`config.mk`:
```
export PLATFORM = asap7
export DESIGN_NAME = rtc_count_core
export DESIGN_NICKNAME = d
export VERILOG_FILES = /design/src/rtl/rtc_pkg.sv /design/src/rtl/rtc_prescaler.sv /design/src/rtl/rtc_count_core.sv
export SDC_FILE = /design/constraint.sdc
export NUM_CORES = 1
export LEC_CHECK = 0
export BUFFER_PORTS_ARGS = -buffer_cell BUFx4_ASAP7_75t_R
export CAP_MARGIN = 10
export CELL_PAD_IN_SITES_DETAIL_PLACEMENT = 1
export CELL_PAD_IN_SITES_GLOBAL_PLACEMENT = 2
export CORE_MARGIN = 0.5
export CORE_UTILIZATION = 37
export CORNER = TC
export CTS_BUF_LIST = BUFx2_ASAP7_75t_R BUFx4_ASAP7_75t_R BUFx8_ASAP7_75t_R
export DETAILED_ROUTE_END_ITERATION = 12
export HOLD_SLACK_MARGIN = 2.0
export PLACE_DENSITY_LB_ADDON = 0.1
export SYNTH_ARGS = -nofsm -noshare
export SYNTH_HDL_FRONTEND = slang
export SYNTH_SLANG_ARGS = --single-unit
```
`constraint.sdc`:
```
# times in ps, capacitances in fF
create_clock -name i_sclk -period 355 [get_ports i_sclk]
set_input_delay 106.5 -clock i_sclk [delete_from_list [all_inputs] [get_ports i_sclk]]
set_output_delay 106.5 -clock i_sclk [all_outputs]
set_load 1 [all_outputs]
```
`src/rtl/rtc_pkg.sv`:
```
// Shared constants for the stopwatch timebase: default tick divider, counter
// width and the helper that sizes the prescaler register.
package rtc_pkg;

    localparam int DIV_DEFAULT   = 1000000;
    localparam int WIDTH_DEFAULT = 24;

    localparam logic [WIDTH_DEFAULT-1:0] CNT_MAX = '1;

    function automatic int presc_width(input int div);
        return (div > 2) ? $clog2(div) : 1;
    endfunction

endpackage

```
`src/rtl/rtc_prescaler.sv`:
```
// Divides i_sclk down to a one-cycle tick every DIV enabled cycles. A paused
// prescaler keeps its partial count so the interval resumes where it stopped.
module rtc_prescaler
    import rtc_pkg::*;
#(
    parameter int DIV = DIV_DEFAULT
) (
    input  logic i_sclk,
    input  logic i_reset_n,
    input  logic clear,
    input  logic enb,
    output logic tick,
    output logic wrap
);

    localparam int              PW   = presc_width(DIV);
    localparam logic [PW-1:0]   LAST = PW'(DIV - 1);

    if (DIV < 2) begin : g_div_check
        $error("rtc_prescaler: DIV must be >= 2");
    end

    logic [PW-1:0] cnt_p0;

    // wrap is the combinational look-ahead of tick so a consumer can update
    // on the same edge that registers the tick pulse.
    assign wrap = enb & ~clear & (cnt_p0 == LAST);

    always_ff @(posedge i_sclk or negedge i_reset_n) begin
        if (!i_reset_n) begin
            cnt_p0 <= '0;
            tick   <= 1'b0;
        end else begin
            tick <= wrap;
            if (clear) begin
                cnt_p0 <= '0;
            end else if (enb) begin
                cnt_p0 <= wrap ? '0 : cnt_p0 + 1'b1;
            end
        end
    end

endmodule

```
`src/rtl/rtc_count_core.sv`:
```
// Stopwatch counting core: 10-ms timebase, saturating centisecond counter and
// a display latch that can freeze the shown value while counting continues.
module rtc_count_core
    import rtc_pkg::*;
#(
    parameter int DIV   = DIV_DEFAULT,
    parameter int WIDTH = WIDTH_DEFAULT
) (
    input  logic             i_sclk,
    input  logic             i_reset_n,
    input  logic             i_count_init,
    input  logic             i_count_enb,
    input  logic             i_latch_count,
    output logic [WIDTH-1:0] o_count,
    output logic [WIDTH-1:0] o_disp_count,
    output logic             o_tick_10ms,
    output logic             o_running,
    output logic             o_overflow
);

    localparam logic [WIDTH-1:0] CNT_TOP = '1;

    function automatic logic [WIDTH-1:0] sat_inc(input logic [WIDTH-1:0] v);
        return (v == CNT_TOP) ? v : v + 1'b1;
    endfunction

    function automatic logic hits_top(input logic [WIDTH-1:0] v);
        return (v == CNT_TOP);
    endfunction

    logic wrap;

    rtc_prescaler #(
        .DIV (DIV)
    ) u_prescaler (
        .i_sclk    (i_sclk),
        .i_reset_n (i_reset_n),
        .clear     (i_count_init),
        .enb       (i_count_enb),
        .tick      (o_tick_10ms),
        .wrap      (wrap)
    );

    // Counter advances on the same edge the tick is registered, so tick and
    // the new count become visible together.
    always_ff @(posedge i_sclk or negedge i_reset_n) begin
        if (!i_reset_n) begin
            o_count    <= '0;
            o_overflow <= 1'b0;
        end else if (i_count_init) begin
            o_count    <= '0;
            o_overflow <= 1'b0;
        end else if (wrap) begin
            o_count    <= sat_inc(o_count);
            o_overflow <= o_overflow | hits_top(o_count);
        end
    end

    always_ff @(posedge i_sclk or negedge i_reset_n) begin
        if (!i_reset_n) begin
            o_disp_count <= '0;
            o_running    <= 1'b0;
        end else begin
            o_running <= i_count_enb & ~i_count_init;
            if (i_count_init) begin
                o_disp_count <= '0;
            end else if (i_latch_count) begin
                o_disp_count <= o_count;
            end
        end
    end

endmodule

```
## After elaboration in Yosys (flattened, before gate mapping)

Cells that the tools add are included.

| storage, ports and cells | value |
|---|---|
| register bits after elaboration | 71 |
| latch bits | 0 |
| memory bits (writable) | 0 |
| ROM bits | 0 |
| input port bits | 5 |
| output and inout port bits | 51 |
| logic and storage cells | 29 |
| memories kept | 0 |

| operators by class | value |
|---|---|
| add/sub/neg operators | 2 |
| multipliers | 0 |
| divide/modulo/power cells | 0 |
| order comparisons | 0 |
| eq/ne operators | 3 |
| shift-type cells | 0 |
| muxes and demuxes | 10 |
| bitwise operators | 4 |
| reductions and logical operators | 4 |

Operators with widths:

| kind | count |
|---|---|
| 24-bit two-way mux | 5 |
| 20-bit two-way mux | 3 |
| 24-bit by 1-bit adder with 24-bit output (second input constant) | 1 |
| 24-bit equality test (second input constant) | 1 |
| 20-bit by 1-bit adder with 20-bit output (second input constant) | 1 |
| 20-bit equality test (second input constant) | 1 |
| 2-bit nonzero test | 3 |
| 1-bit bitwise AND | 2 |
| 1-bit two-way mux | 2 |
| 2-bit inequality test (second input constant) | 1 |
| 2-bit AND reduction | 1 |
| 1-bit inverter | 1 |
| 1-bit bitwise OR | 1 |

## Logic depth before layout (Yosys ltp)

Gate-level depths: netlist (run 1).

| logic depth | value |
|---|---|
| depth in word-level cells | 6 |
| gate-level depth with buffers | 9 |
| gate-level depth less buffers | 5 |

## Hierarchy

A second synthesis (run 1) with hierarchy kept.

| unflattened totals | value |
|---|---|
| cell total of the unflattened synthesis | 418 |
| area, all modules | 58.422 um^2 |

By module, submodules not included:

| module | times used | cells an instance | area an instance (um^2) | sequential area each (um^2) |
|---|---|---|---|---|
| rtc_count_core | 1 | 288 | 39.803 | 18.954 |
| rtc_prescaler | 1 | 130 | 18.619 | 7.961 |

## Least setup slack after synthesis (run 1)

OpenSTA, ideal clock, no wires.

| timing | value |
|---|---|
| kind | input -> register |
| start | input port i_count_enb |
| end | register o_count[6] |
| setup time | 8.5 ps |
| data arrival time | 354.0 ps |
| required time | 346.5 ps |
| setup slack | -7.5 ps |
| cell stages on the path | 9 |
| path buffers | 4 |
| path through | BUFx2 INVx3 OR5x1 OR5x1 BUFx6f OA21x2 BUFx6f BUFx12f OA22x2 |

| on the way | value |
|---|---|
| word-level cells in the longest chain between the ends | 4 |

Ends and longest elaborated chain:

| item | line | source |
|---|---|---|
| start, declared | rtc_count_core.sv:12 | `input logic i_count_enb,` |
| 1-bit bitwise AND (2 in a row) | rtc_prescaler.sv:27 | `assign wrap = enb & ~clear & (cnt_p0 == LAST);` |
| 2-bit nonzero test (no line) | n/a |  |
| 2-bit AND reduction (no line) | n/a |  |
| end signal, assigned | rtc_count_core.sv:54 | `o_count <= sat_inc(o_count);` |
| end, declared | rtc_count_core.sv:14 | `output logic [WIDTH-1:0] o_count,` |

No other way between the ends.
A chain may end at the register's enable or synchronous reset.

## Worst setup path after layout (run 1)

| timing | value |
|---|---|
| start | register u_prescaler.cnt_p0[3] |
| end | register u_prescaler.cnt_p0[19] |

| on the way | value |
|---|---|
| word-level cells in the longest chain between the ends | 5 |
| elaborated cells on any way between the ends | 6 |
| classes of those cells | 1 x add/sub; 1 x eq/ne; 3 x mux; 1 x bitwise |

Ends and longest elaborated chain:

| item | line | source |
|---|---|---|
| start, declared | rtc_prescaler.sv:23 | `logic [PW-1:0] cnt_p0;` |
| start signal, assigned | rtc_prescaler.sv:38 | `cnt_p0 <= wrap ? '0 : cnt_p0 + 1'b1;` |
| branches (longest 2 deep; another with 20-bit by 1-bit adder with 20-bit output) | n/a |  |
| 20-bit two-way mux (*) | rtc_prescaler.sv:38 |  |
| 20-bit two-way mux (*) | rtc_prescaler.sv:37 | `end else if (enb) begin` |
| 20-bit two-way mux (*) | rtc_prescaler.sv:35 | `if (clear) begin` |

Every way passes the cells marked *. The select of a mux whose other input is x is not followed.

==> results of run 1 <==
cells by family after synthesis:
logic type,after synthesis
buf+inv,89
simple gates,160
other cells,1
compound gates,88
flops,71
xor+xnor,13
state kept, by name (all words and copies together) (netlist names):
register            count
o_count                24
o_disp_count           24
o_overflow              1
o_running               1
u_prescaler.cnt_p0     20
u_prescaler.tick        1
worst max-delay path: cells and delay by family, from the launching register on:
kind | cells | cell delay [ps]
AND/OR/NAND/NOR | 4 | 181
XOR/XNOR | 1 | 31
buffers and inverters | 1 | 27
flip-flops | 1 | 64
layout by cell type, fill, tap and decap left out, types with 9 or more instances in the layout:
cell type	instances
OR2x2	9
AND2x2	22
AND3x1	11
DFFASRHQNx1	71
INVx1	60
OA21x2	9
AO21x1	11
OR5x1	9
NAND2x1	30
AND4x1	13
OA211x2	42
TIEHIx1	71
OR3x1	19
BUFx3	37
NOR2x1	16
BUFx4	64
OR4x1	16
per-stage QoR:
stage	power [uW]	setup WS, ps	instance area, um2	hold slack, ps	std cells
after CTS	341	32.7	73.7	59.0	667
after floorplan	175	0.276	63.1	56.4	492
after global routing	351	24.6	73.7	57.4	667
after global placement	190	4.66	72.2	61.1	651
final	336	34.6	73.7	59.0	667
after detailed placement	190	2.78	72.2	60.7	651
cell type report:
class,instances,area (um2),area share
multi-input cells,261,27.7,0.376
flip-flops and latches,71,26.9,0.365
repair buffers,93,9.00,0.122
tie cells,71,3.11,0.0421
well taps,94,2.74,0.0372
inverters,61,2.71,0.0368
clock buffers,10,1.09,0.0148
clock inverters,6,0.423,0.00573
metal layers:
layer,GRT usage,up-vias
M3,0.185,200
M4,0.0190,48
M6,0,0
M1,-,1681
M7,0,-
M5,0.0306,0
M2,0.200,2575
power groups by stage:
stage | logic, uW | registers, uW | clock network (uW)
after global routing | 45.5 | 143 | 162
after CTS | 42.8 | 143 | 155
after detailed placement | 42.7 | 148 | 0
final | 42.5 | 143 | 151
after floorplan | 26.8 | 148 | 0
after global placement | 42.4 | 147 | 0
worst paths after layout:
path	startpoint	endpoint	slack, ps	cells past startpoint
min	o_overflow	o_overflow	59	1
max reg2reg	u_prescaler.cnt_p0[3]	u_prescaler.cnt_p0[19]	35	6
max	u_prescaler.cnt_p0[3]	u_prescaler.cnt_p0[19]	35	6
min reg2reg	o_overflow	o_overflow	59	1
min in group asynchronous	i_reset_n	o_disp_count[0]	68	1
max in group asynchronous	i_reset_n	o_disp_count[15]	230	1
==> summary.txt, run 1 <==
WL M4: 74 um
Sw Ratio: 0.348
DRT M2 WL: 540 um
Buffer depth of the longest clock path: 2
Synthesized area: 60.0 um2
Max incr delay on CP: 64 ps
Comb pwr share: 0.126
Post-CTS Setup Inserts: 0
Die H: 13.7 um
Row cnt: 47
# IOs: 56
Die W: 13.7 um
Placeable Area: 161 um2
Post-route ant nets: 0
Worst-Skew Late Latency: 64 ps
Max-cap violations: 0
Flop pwr share: 0.426
CP cell instances: BUFx3 -> OR5x1 -> OR5x1 -> OR5x1 -> XNOR2x2 -> AND2x2
P&R area growth vs syn: 23.0%
Int Power: 219 uW
Drt wl/cell: 1.99 um
# resized after CTS: 0
Area leader, netlist: DFFASRHQNx1
Synthesized flop and latch total: 71
Share of post-route cells with drive strength above 1: 0.393
Period Utilization, post-route: 0.902
Vias/cell: 6.75
Leak: 0.0616 uW
Drt first pass iters: 3
Worst min path class: reg -> reg
Slew @ Worst Pin: 194 ps
Number of global-route vias before repair: 4,296
Gate Count Post-Synth: 422
Commonest cells post-synth: DFFASRHQNx1 (71), INVx1 (60), OA211x2 (42)
WL M3: 679 um
Max-slew headroom: 0.395
Power Density: 4560 nW/um2
DR DRC count: 0
Most frequent cell after synthesis: DFFASRHQNx1
Detailed router's first-iteration violation count: 79
Final wirelength: 1330 um
Sequential share of the synthesized area: 0.449
Setup crit end kind: flip-flop
P_sw: 117 uW
Setup TNS: 0 ps
Synth Warn #: 1
Ant. Diodes: 0
Crit path DAT: 367 ps
Nets: 573
Largest family of logic cells by synthesized area: simple AND/OR/NAND/NOR gates
GP Congestion: 0.528
VDD IR max: 1.47 mV
Compound-gate portion of the synthesized area: 0.173
Total number of H-tree levels: 3
GR Overflow Total: 0
Async set or reset register ratio after synthesis: 1.00
Hold Fails Final Rpt: 0
Unrepaired setup endpoints after global routing: false
First-pass GRT wire length: 2160 um
Die area: 189 um2
Adder-cell area share of the yosys netlist: 0
Final setup fails: 0
XOR/XNOR Fraction of Synth Area: 0.0348
WP data required: 402 ps
CTS buffer count: 9
Total vias in the final route: 4,504
Root Buffer: BUFx4
Highest Signal Layer: M5
Most common cell on crit path: OR5x1
Fin util: 0.458
Clock skew: 4.59 ps
Simple-gate share of the synthesized area: 0.255
CTS Hold Bufs: 0
Clk pwr share: 0.448
Crit-path max FO: 4
Crit path kind: reg -> reg
Final-layout fill cell count: 1,079
DP Wirelength: 957 um
Total track usage: 0.0891
Primary FF master, synth: DFFASRHQNx1
Pin count of the biggest net entering global routing: 72
Initial core utilization: 0.372
Clock sink count: 71
Area contributors post-synth: DFFASRHQNx1 (45%), OA211x2 (8.2%), INVx1 (4.4%)
Clk slew on worst S/H paths: 24 ps
Maximum clock frequency: 3120 MHz
CP startpoint kind: flip-flop
Slowest-stage cell, CP: DFFASRHQNx1
Status: complete, no violations
Avg Inst Size Synth: 0.142 um2
Yosys top cell area share: 0.449
Unique cell type count in the Yosys netlist: 35
Minimum clock period: 320 ps
CTS tree: built
Max Slew Vio Count: 0
# port buffers: 55
No activity file was read; power rests on OpenSTA's default activity.
==> inputs of run 2 (changes only) <==
--- a/config.mk
+++ b/config.mk
@@ -15,7 +15,7 @@
 export CTS_BUF_LIST = BUFx2_ASAP7_75t_R BUFx4_ASAP7_75t_R BUFx8_ASAP7_75t_R
 export DETAILED_ROUTE_END_ITERATION = 12
 export HOLD_SLACK_MARGIN = 2.0
-export PLACE_DENSITY_LB_ADDON = 0.1
+export PLACE_DENSITY_LB_ADDON = 0.2
 export SYNTH_ARGS = -nofsm -noshare
 export SYNTH_HDL_FRONTEND = slang
 export SYNTH_SLANG_ARGS = --single-unit
==> constraint.sdc (replaced) <==
# times in ps, capacitances in fF
create_clock -name i_sclk -period 355 [get_ports i_sclk]
set_input_delay 106.5 -clock i_sclk [delete_from_list [all_inputs] [get_ports i_sclk]]
set_output_delay 106.5 -clock i_sclk [all_outputs]
set_load 5 [all_outputs]
==> run 2 against run 1 <==
Fmax decreased by 1.0%. Via count increased by 1.8%. Combinational power increased by 17%. Critical endpoint is now o_count[16]. Largest cell class unchanged.
==> summary.txt, run 2 (synthesized netlist as in run 1, its figures left out) <==
GR Overflow Total: 0 (unchanged)
# port buffers: 55 (unchanged)
Nets: 581 (was 573)
DR DRC count: 0 (unchanged)
Row cnt: 47 (unchanged)
Most frequent cells in the layout: DFFASRHQNx1 (71), TIEHIx1 (71), BUFx4 (64) (unchanged)
Sequential standard cell area: 26.9 um2 (unchanged)
Final setup fails: 0 (unchanged)
# resized after CTS: 0 (unchanged)
Maximum clock frequency: 3090 MHz (was 3120 MHz)
Final-layout fill cell count: 1,078 (was 1,079)
CTS Hold Bufs: 0 (unchanged)
Period Utilization, post-route: 0.912 (was 0.902)
Worst-Skew Late Latency: 64 ps (about the same)
Post-route ant nets: 0 (unchanged)
Number of global-route vias before repair: 4,419 (was 4,296)
Vias/cell: 6.81 (was 6.75)
Worst min path class: in -> async (was reg -> reg)
Detailed router's first-iteration violation count: 151 (was 79)
Final wirelength: 1320 um (was 1330 um)
Crit path DAT: 217 ps (was 367 ps)
Die W: 13.7 um (unchanged)
Total track usage: 0.0900 (was 0.0891)
Drt first pass iters: 3 (unchanged)
Setup crit end kind: output port (was flip-flop)
Power Density: 4550 nW/um2 (was 4560 nW/um2)
Status: complete, no violations (unchanged)
Drt wl/cell: 1.96 um (was 1.99 um)
First-pass GRT wire length: 2180 um (was 2160 um)
Crit-path max FO: 5 (was 4)
CTS buffer count: 9 (unchanged)
CP startpoint kind: flip-flop (unchanged)
GP Congestion: 0.538 (was 0.528)
Pwr Total: 338 uW (was 336 uW)
Clock skew: 4.43 ps (was 4.59 ps)
Multi-input gate area: 27.7 um2 (unchanged)
Total number of H-tree levels: 3 (unchanged)
Pin count of the biggest net entering global routing: 72 (unchanged)
Clock sink count: 71 (unchanged)
Largest registers: o_count x24, o_disp_count x24, u_prescaler.cnt_p0 x20 (unchanged)
Die area: 189 um2 (unchanged)
Hold Fails Final Rpt: 0 (unchanged)
P&R area growth vs syn: 24.0% (was 23.0%)
Die H: 13.7 um (unchanged)
Initial core utilization: 0.372 (unchanged)
Max-cap violations: 0 (unchanged)
WP data required: 249 ps (was 402 ps)
Max-slew headroom: 0.372 (was 0.395)
Unrepaired setup endpoints after global routing: false (unchanged)
DP Wirelength: 982 um (was 957 um)
Minimum clock period: 324 ps (was 320 ps)
Ant. Diodes: 0 (unchanged)
Post-CTS Setup Inserts: 0 (unchanged)
Max Slew Vio Count: 0 (unchanged)
Total vias in the final route: 4,587 (was 4,504)
Placeable Area: 161 um2 (unchanged)
# IOs: 56 (unchanged)
Root Buffer: BUFx4 (unchanged)
Clk slew on worst S/H paths: 23 ps (was 24 ps)
Slew @ Worst Pin: 201 ps (was 194 ps)
CTS tree: built (unchanged)
Crit path kind: reg -> out (was reg -> reg)
Buffer depth of the longest clock path: 2 (unchanged)
Leak: 0.0629 uW (was 0.0616 uW)
VDD IR max: 1.23 mV (was 1.47 mV)
Setup TNS: 0 ps (unchanged)
Share of post-route cells with drive strength above 1: 0.400 (was 0.393)
run 2: cell types whose count changed in the layout (fill, tap and decap cells not counted), sizes merged:
cell,previous run,this run
INV,67,65
BUF,103,112
run 2: worst paths after layout:
check	startpoint	to	slack (ps)	depth (start not counted)
hold reg to reg	o_overflow	o_overflow	60	1
setup reg to reg	u_prescaler.cnt_p0[3]	u_prescaler.cnt_p0[16]	36	6
hold / removal	i_reset_n	u_prescaler.cnt_p0[3]	59	1
setup / recovery	o_count[16]	o_count[16]	31	3
max in group asynchronous	i_reset_n	o_disp_count[22]	234	1
min in group i_sclk	o_overflow	o_overflow	60	1
run 2: per-stage QoR:
step | setup slack [ps] | area [um2] | hold slack, ps | std cells | utilization
2_1_floorplan | 0.133 | 63.1 | 56.4 | 492 | -
3_3_place_gp | 3.94 | 72.9 | 61.7 | 659 | 0.453
3_5_place_dp | 1.62 | 72.9 | 61.3 | 659 | 0.453
4_1_cts | 27.6 | 74.3 | 60.6 | 674 | 0.462
5_1_grt | 22.5 | 74.3 | 62.6 | 674 | 0.462
6_report | 31.3 | 74.3 | 59.4 | 674 | 0.462
run 2: final cells by class:
type | instances | share of cell area
tie | 71 | 0.0418
tap | 94 | 0.0369
inverter | 61 | 0.0365
clock buffer | 11 | 0.0157
multi-input combinational | 261 | 0.373
clock inverter | 4 | 0.00353
sequential | 71 | 0.362
timing repair buffer | 101 | 0.130
run 2: power by group:
part           internal (uW)  leakage, uW  switching (uW)  total (uW)
sequential               142       0.0103            1.58         143
combinational           17.2       0.0510            32.5        49.7
clock                   61.3      0.00164            84.3         146
run 2: worst max-delay path: stages (launching register included):
cell         delay [ps]
DFFASRHQNx1          62
BUFx3                28
INVx1                24
BUFx4                39
run 2: layer usage:
metal  wire [um]  GRT usage
M4            77     0.0198
M6             0          0
M5            41     0.0324
M3           691      0.188
M2           513      0.199
M7             0          0
==> inputs of run 3 (changes only) <==
--- a/config.mk
+++ b/config.mk
@@ -5,6 +5,7 @@
 export SDC_FILE = /design/constraint.sdc
 export NUM_CORES = 1
 export LEC_CHECK = 0
+export ABC_AREA = 1
 export BUFFER_PORTS_ARGS = -buffer_cell BUFx4_ASAP7_75t_R
 export CAP_MARGIN = 10
 export CELL_PAD_IN_SITES_DETAIL_PLACEMENT = 1
==> constraint.sdc (replaced) <==
# times in ps, capacitances in fF
create_clock -name i_sclk -period 355 [get_ports i_sclk]
set_input_delay 53.25 -clock i_sclk [delete_from_list [all_inputs] [get_ports i_sclk]]
set_output_delay 53.25 -clock i_sclk [all_outputs]
set_load 5 [all_outputs]
==> run 3 against run 2 <==
Sequential share of layout area fell by 0.48 points. Via count fell by 8.1%. Wire length fell by 6.2%. Non-clock buffer count fell by 35. Setup slack improved by 4.4 ps. Flip-flop and latch count did not move. Fmax rose by 1.4%. First-iteration DRC count fell by 64%. Combinational power fell by 50%. Critical path type is now reg -> reg. Largest cell class unchanged.
==> summary.txt, run 3 <==
Clk pwr share: 0.464 (was 0.430)
Crit-path max FO: 23 (was 5)
Nets: 592 (was 581)
Hold Fails Final Rpt: 0 (unchanged)
Crit path DAT: 363 ps (was 217 ps)
CP startpoint kind: flip-flop (unchanged)
Reg2Reg Depth: 9 (was 6)
Top Family by Delay on Critical Path: simple AND/OR/NAND/NOR gates (was buffers and inverters)
Power Density: 3810 nW/um2 (was 4550 nW/um2)
Max Slew Vio Count: 0 (unchanged)
Minimum clock period: 319 ps (was 324 ps)
Die W: 14.0 um (was 13.7 um)
CP cell instances: NOR2x1 -> NAND2x1 -> NOR2x1 -> NAND2x2 -> NOR2x2 -> NOR2x2 -> BUFx6f -> INVx1 -> OAI21x1 (was BUFx3 -> INVx1 -> BUFx4)
GR Overflow Total: 0 (unchanged)
Initial core utilization: 0.374 (was 0.372)
Placed cell count: 672 (was 659)
Maximum clock frequency: 3130 MHz (was 3090 MHz)
DR DRC count: 0 (unchanged)
Synthesized area: 62.9 um2 (was 60.0 um2)
Die area: 197 um2 (was 189 um2)
Most frequent cells in the layout: INVx1 (81), DFFASRHQNx1 (71), TIEHIx1 (71) (was DFFASRHQNx1 (71), TIEHIx1 (71), BUFx4 (64))
P&R area growth vs syn: 19.8% (was 24.0%)
Unrepaired setup endpoints after global routing: false (unchanged)
Max incr delay on CP: 76 ps (was 62 ps)
Status: complete, no violations (unchanged)
Detailed router's first-iteration violation count: 55 (was 151)
Synthesized flop and latch total: 71 (unchanged)
Async set or reset register ratio after synthesis: 1.00 (unchanged)
Reg-to-reg slack, setup: 36 ps (about the same)
Crit path kind: reg -> reg (was reg -> out)
Area contributors post-synth: DFFASRHQNx1 (43%), NAND2x1 (9.0%), OAI21x1 (8.2%) (was DFFASRHQNx1 (45%), OA211x2 (8.2%), INVx1 (4.4%))
Worst-Skew Late Latency: 63 ps (was 64 ps)
Int Power: 187 uW (was 220 uW)
# port buffers: 55 (unchanged)
Worst min path class: in -> async (unchanged)
Pwr Total: 287 uW (was 338 uW)
First-pass GRT wire length: 2040 um (was 2180 um)
Ant. Diodes: 0 (unchanged)
Setup crit end kind: flip-flop (was output port)
Compound-gate portion of the synthesized area: 0.182 (was 0.173)
Max-cap violations: 0 (unchanged)
Leak: 0.0562 uW (was 0.0629 uW)
DRT M2 WL: 480 um (was 513 um)
# IOs: 56 (unchanged)
Commonest cells post-synth: INVx1 (81), DFFASRHQNx1 (71), NAND2x1 (65) (was DFFASRHQNx1 (71), INVx1 (60), OA211x2 (42))
Worst setup path end: o_count[20] (was o_count[16])
CTS buffer count: 9 (unchanged)
CP Depth: 9 (was 3)
Slowest-stage cell, CP: DFFASRHQNx1 (unchanged)
Final non-filler cell total: 686 (was 674)
Number of global-route vias before repair: 4,208 (was 4,419)
Highest Signal Layer: M5 (unchanged)
Final setup fails: 0 (unchanged)
Buffer depth of the longest clock path: 2 (unchanged)
Final wirelength: 1240 um (was 1320 um)
Vias/cell: 6.14 (was 6.81)
DP Wirelength: 925 um (was 982 um)
VDD IR max: 1.21 mV (was 1.23 mV)
Gate Count Post-Synth: 450 (was 422)
Post-CTS Setup Inserts: 0 (unchanged)
Setup crit start: o_count[8] (was o_count[16])
Largest family of logic cells by synthesized area: simple AND/OR/NAND/NOR gates (unchanged)
Slew @ Worst Pin: 182 ps (was 201 ps)
Reg2reg end: o_count[20] (was u_prescaler.cnt_p0[16])
Synth Warn #: 1 (unchanged)
Reg-to-Reg Start: o_count[8] (was u_prescaler.cnt_p0[3])
Setup TNS: 0 ps (unchanged)
GP Congestion: 0.518 (was 0.538)
CTS tree: built (unchanged)
Max-slew headroom: 0.432 (was 0.372)
Row cnt: 48 (was 47)
XOR/XNOR Fraction of Synth Area: 0.0434 (was 0.0348)
Die H: 14.0 um (was 13.7 um)
Clk slew on worst S/H paths: 22 ps (was 23 ps)
Drt wl/cell: 1.81 um (was 1.96 um)
Total number of H-tree levels: 3 (unchanged)
Clock sink count: 71 (unchanged)
Total vias in the final route: 4,214 (was 4,587)
Crit path buf inv count: 2 (was 3)
CTS Hold Bufs: 0 (unchanged)
Sequential share of the synthesized area: 0.428 (was 0.449)
Simple-gate share of the synthesized area: 0.265 (was 0.255)
WL M3: 666 um (was 691 um)
WL M4: 56 um (was 77 um)
Period Utilization, post-route: 0.900 (was 0.912)
Most frequent cell after synthesis: INVx1 (was DFFASRHQNx1)
Largest registers: o_count x24, o_disp_count x24, u_prescaler.cnt_p0 x20 (unchanged)
Total track usage: 0.0831 (was 0.0900)
Most common cell after layout, fill and taps aside: INVx1
Placeable Area: 168 um2 (was 161 um2)
Unique cell type count in the Yosys netlist: 31 (was 35)
P_sw: 99.4 uW (was 118 uW)
Flop pwr share: 0.450 (was 0.423)
Sw Ratio: 0.346 (was 0.350)
WP data required: 399 ps (was 249 ps)
Share of post-route cells with drive strength above 1: 0.222 (was 0.400)
Drt first pass iters: 3 (unchanged)
Root Buffer: BUFx4 (unchanged)
Pin count of the biggest net entering global routing: 72 (unchanged)
Adder-cell area share of the yosys netlist: 0 (unchanged)
Clock skew: 4.31 ps (was 4.43 ps)
Yosys top cell area share: 0.428 (was 0.449)
Post-route ant nets: 0 (unchanged)
Area leader, netlist: DFFASRHQNx1 (unchanged)
Avg Inst Size Synth: 0.140 um2 (was 0.142 um2)
# resized after CTS: 0 (unchanged)
Primary FF master, synth: DFFASRHQNx1 (unchanged)
Comb pwr share: 0.086 (was 0.147)
[run 3: changes by cell type after synthesis, sizes merged, moves of 17 or more]
cell,previous run,this run
NOR2,16,59
OAI21,6,44
OR4,18,1
BUF,28,10
OA211,42,1
AO22,1,22
NAND2,30,70
INV,61,85
[run 3: through the flow]
stage / cell area (um2) / hold WS [ps] / util / worst slack [ps]
3_3_place_gp: 74.1 / 58.9 / 0.441 / 36.8
6_report: 75.3 / 18.2 / 0.449 / 35.6
2_1_floorplan: 65.9 / 32.1 / - / 34.7
3_5_place_dp: 74.1 / 58.7 / 0.441 / 31.7
5_1_grt: 75.3 / 20.2 / 0.449 / 18.7
4_1_cts: 75.3 / 20.8 / 0.449 / 32.0
[run 3: worst register-to-register path: cells and delay by family, from the launching register on]
kind / cells / stage delay (ps)
AOI/OAI and AO/OA: 1 / 16
buffers and inverters: 2 / 60
DFF: 1 / 76
and+or+nand+nor: 6 / 149
[run 3: worst min path at each step]
stage	to	slack, ps	cells after the start
after floorplan	o_count[0]	32	0
after global placement	o_overflow	59	1
after detailed placement	o_overflow	59	1
after CTS	u_prescaler.cnt_p0[15]	21	4
after global routing	u_prescaler.cnt_p0[15]	20	4
final	o_disp_count[8]	18	1
[run 3: layout make-up]
type                            count  area (um2)
Clock buffer                       12        1.14
Tap cell                           96        2.80
Tie cell                           71        3.11
Multi-Input combinational cell    283        30.8
Sequential cell                    71        26.9
Fill cell                        1095        92.6
Timing Repair Buffer               66        6.63
Clock inverter                      2       0.117
Inverter                           85        3.82
[run 3: cells by family (layout without fill, tap and decap cells)]
kind of cell | count (synthesis) | count (layout)
AND/OR/NAND/NOR | 169 | 169
AO/OA/AOI/OAI | 97 | 97
buffers and inverters | 95 | 165
flip-flops | 71 | 71
XOR/XNOR | 17 | 17
other | 1 | 71
[run 3: power by group through the flow]
stage | Clock [uW] | Sequential [uW] | Combinational (uW)
floorplan | 0 | 133 | 18.0
detailed placement | 0 | 133 | 25.0
finish | 133 | 129 | 24.7
CTS | 138 | 129 | 24.9
global route | 146 | 129 | 27.0
global placement | 0 | 133 | 24.7
[run 3: routing by layer]
layer | global-route usage | vias to the layer above
M5 | 0.0290 | 0
M1 | - | 1616
M4 | 0.0171 | 45
M6 | 0 | 0
M3 | 0.178 | 135
M7 | 0 | -
M2 | 0.180 | 2418
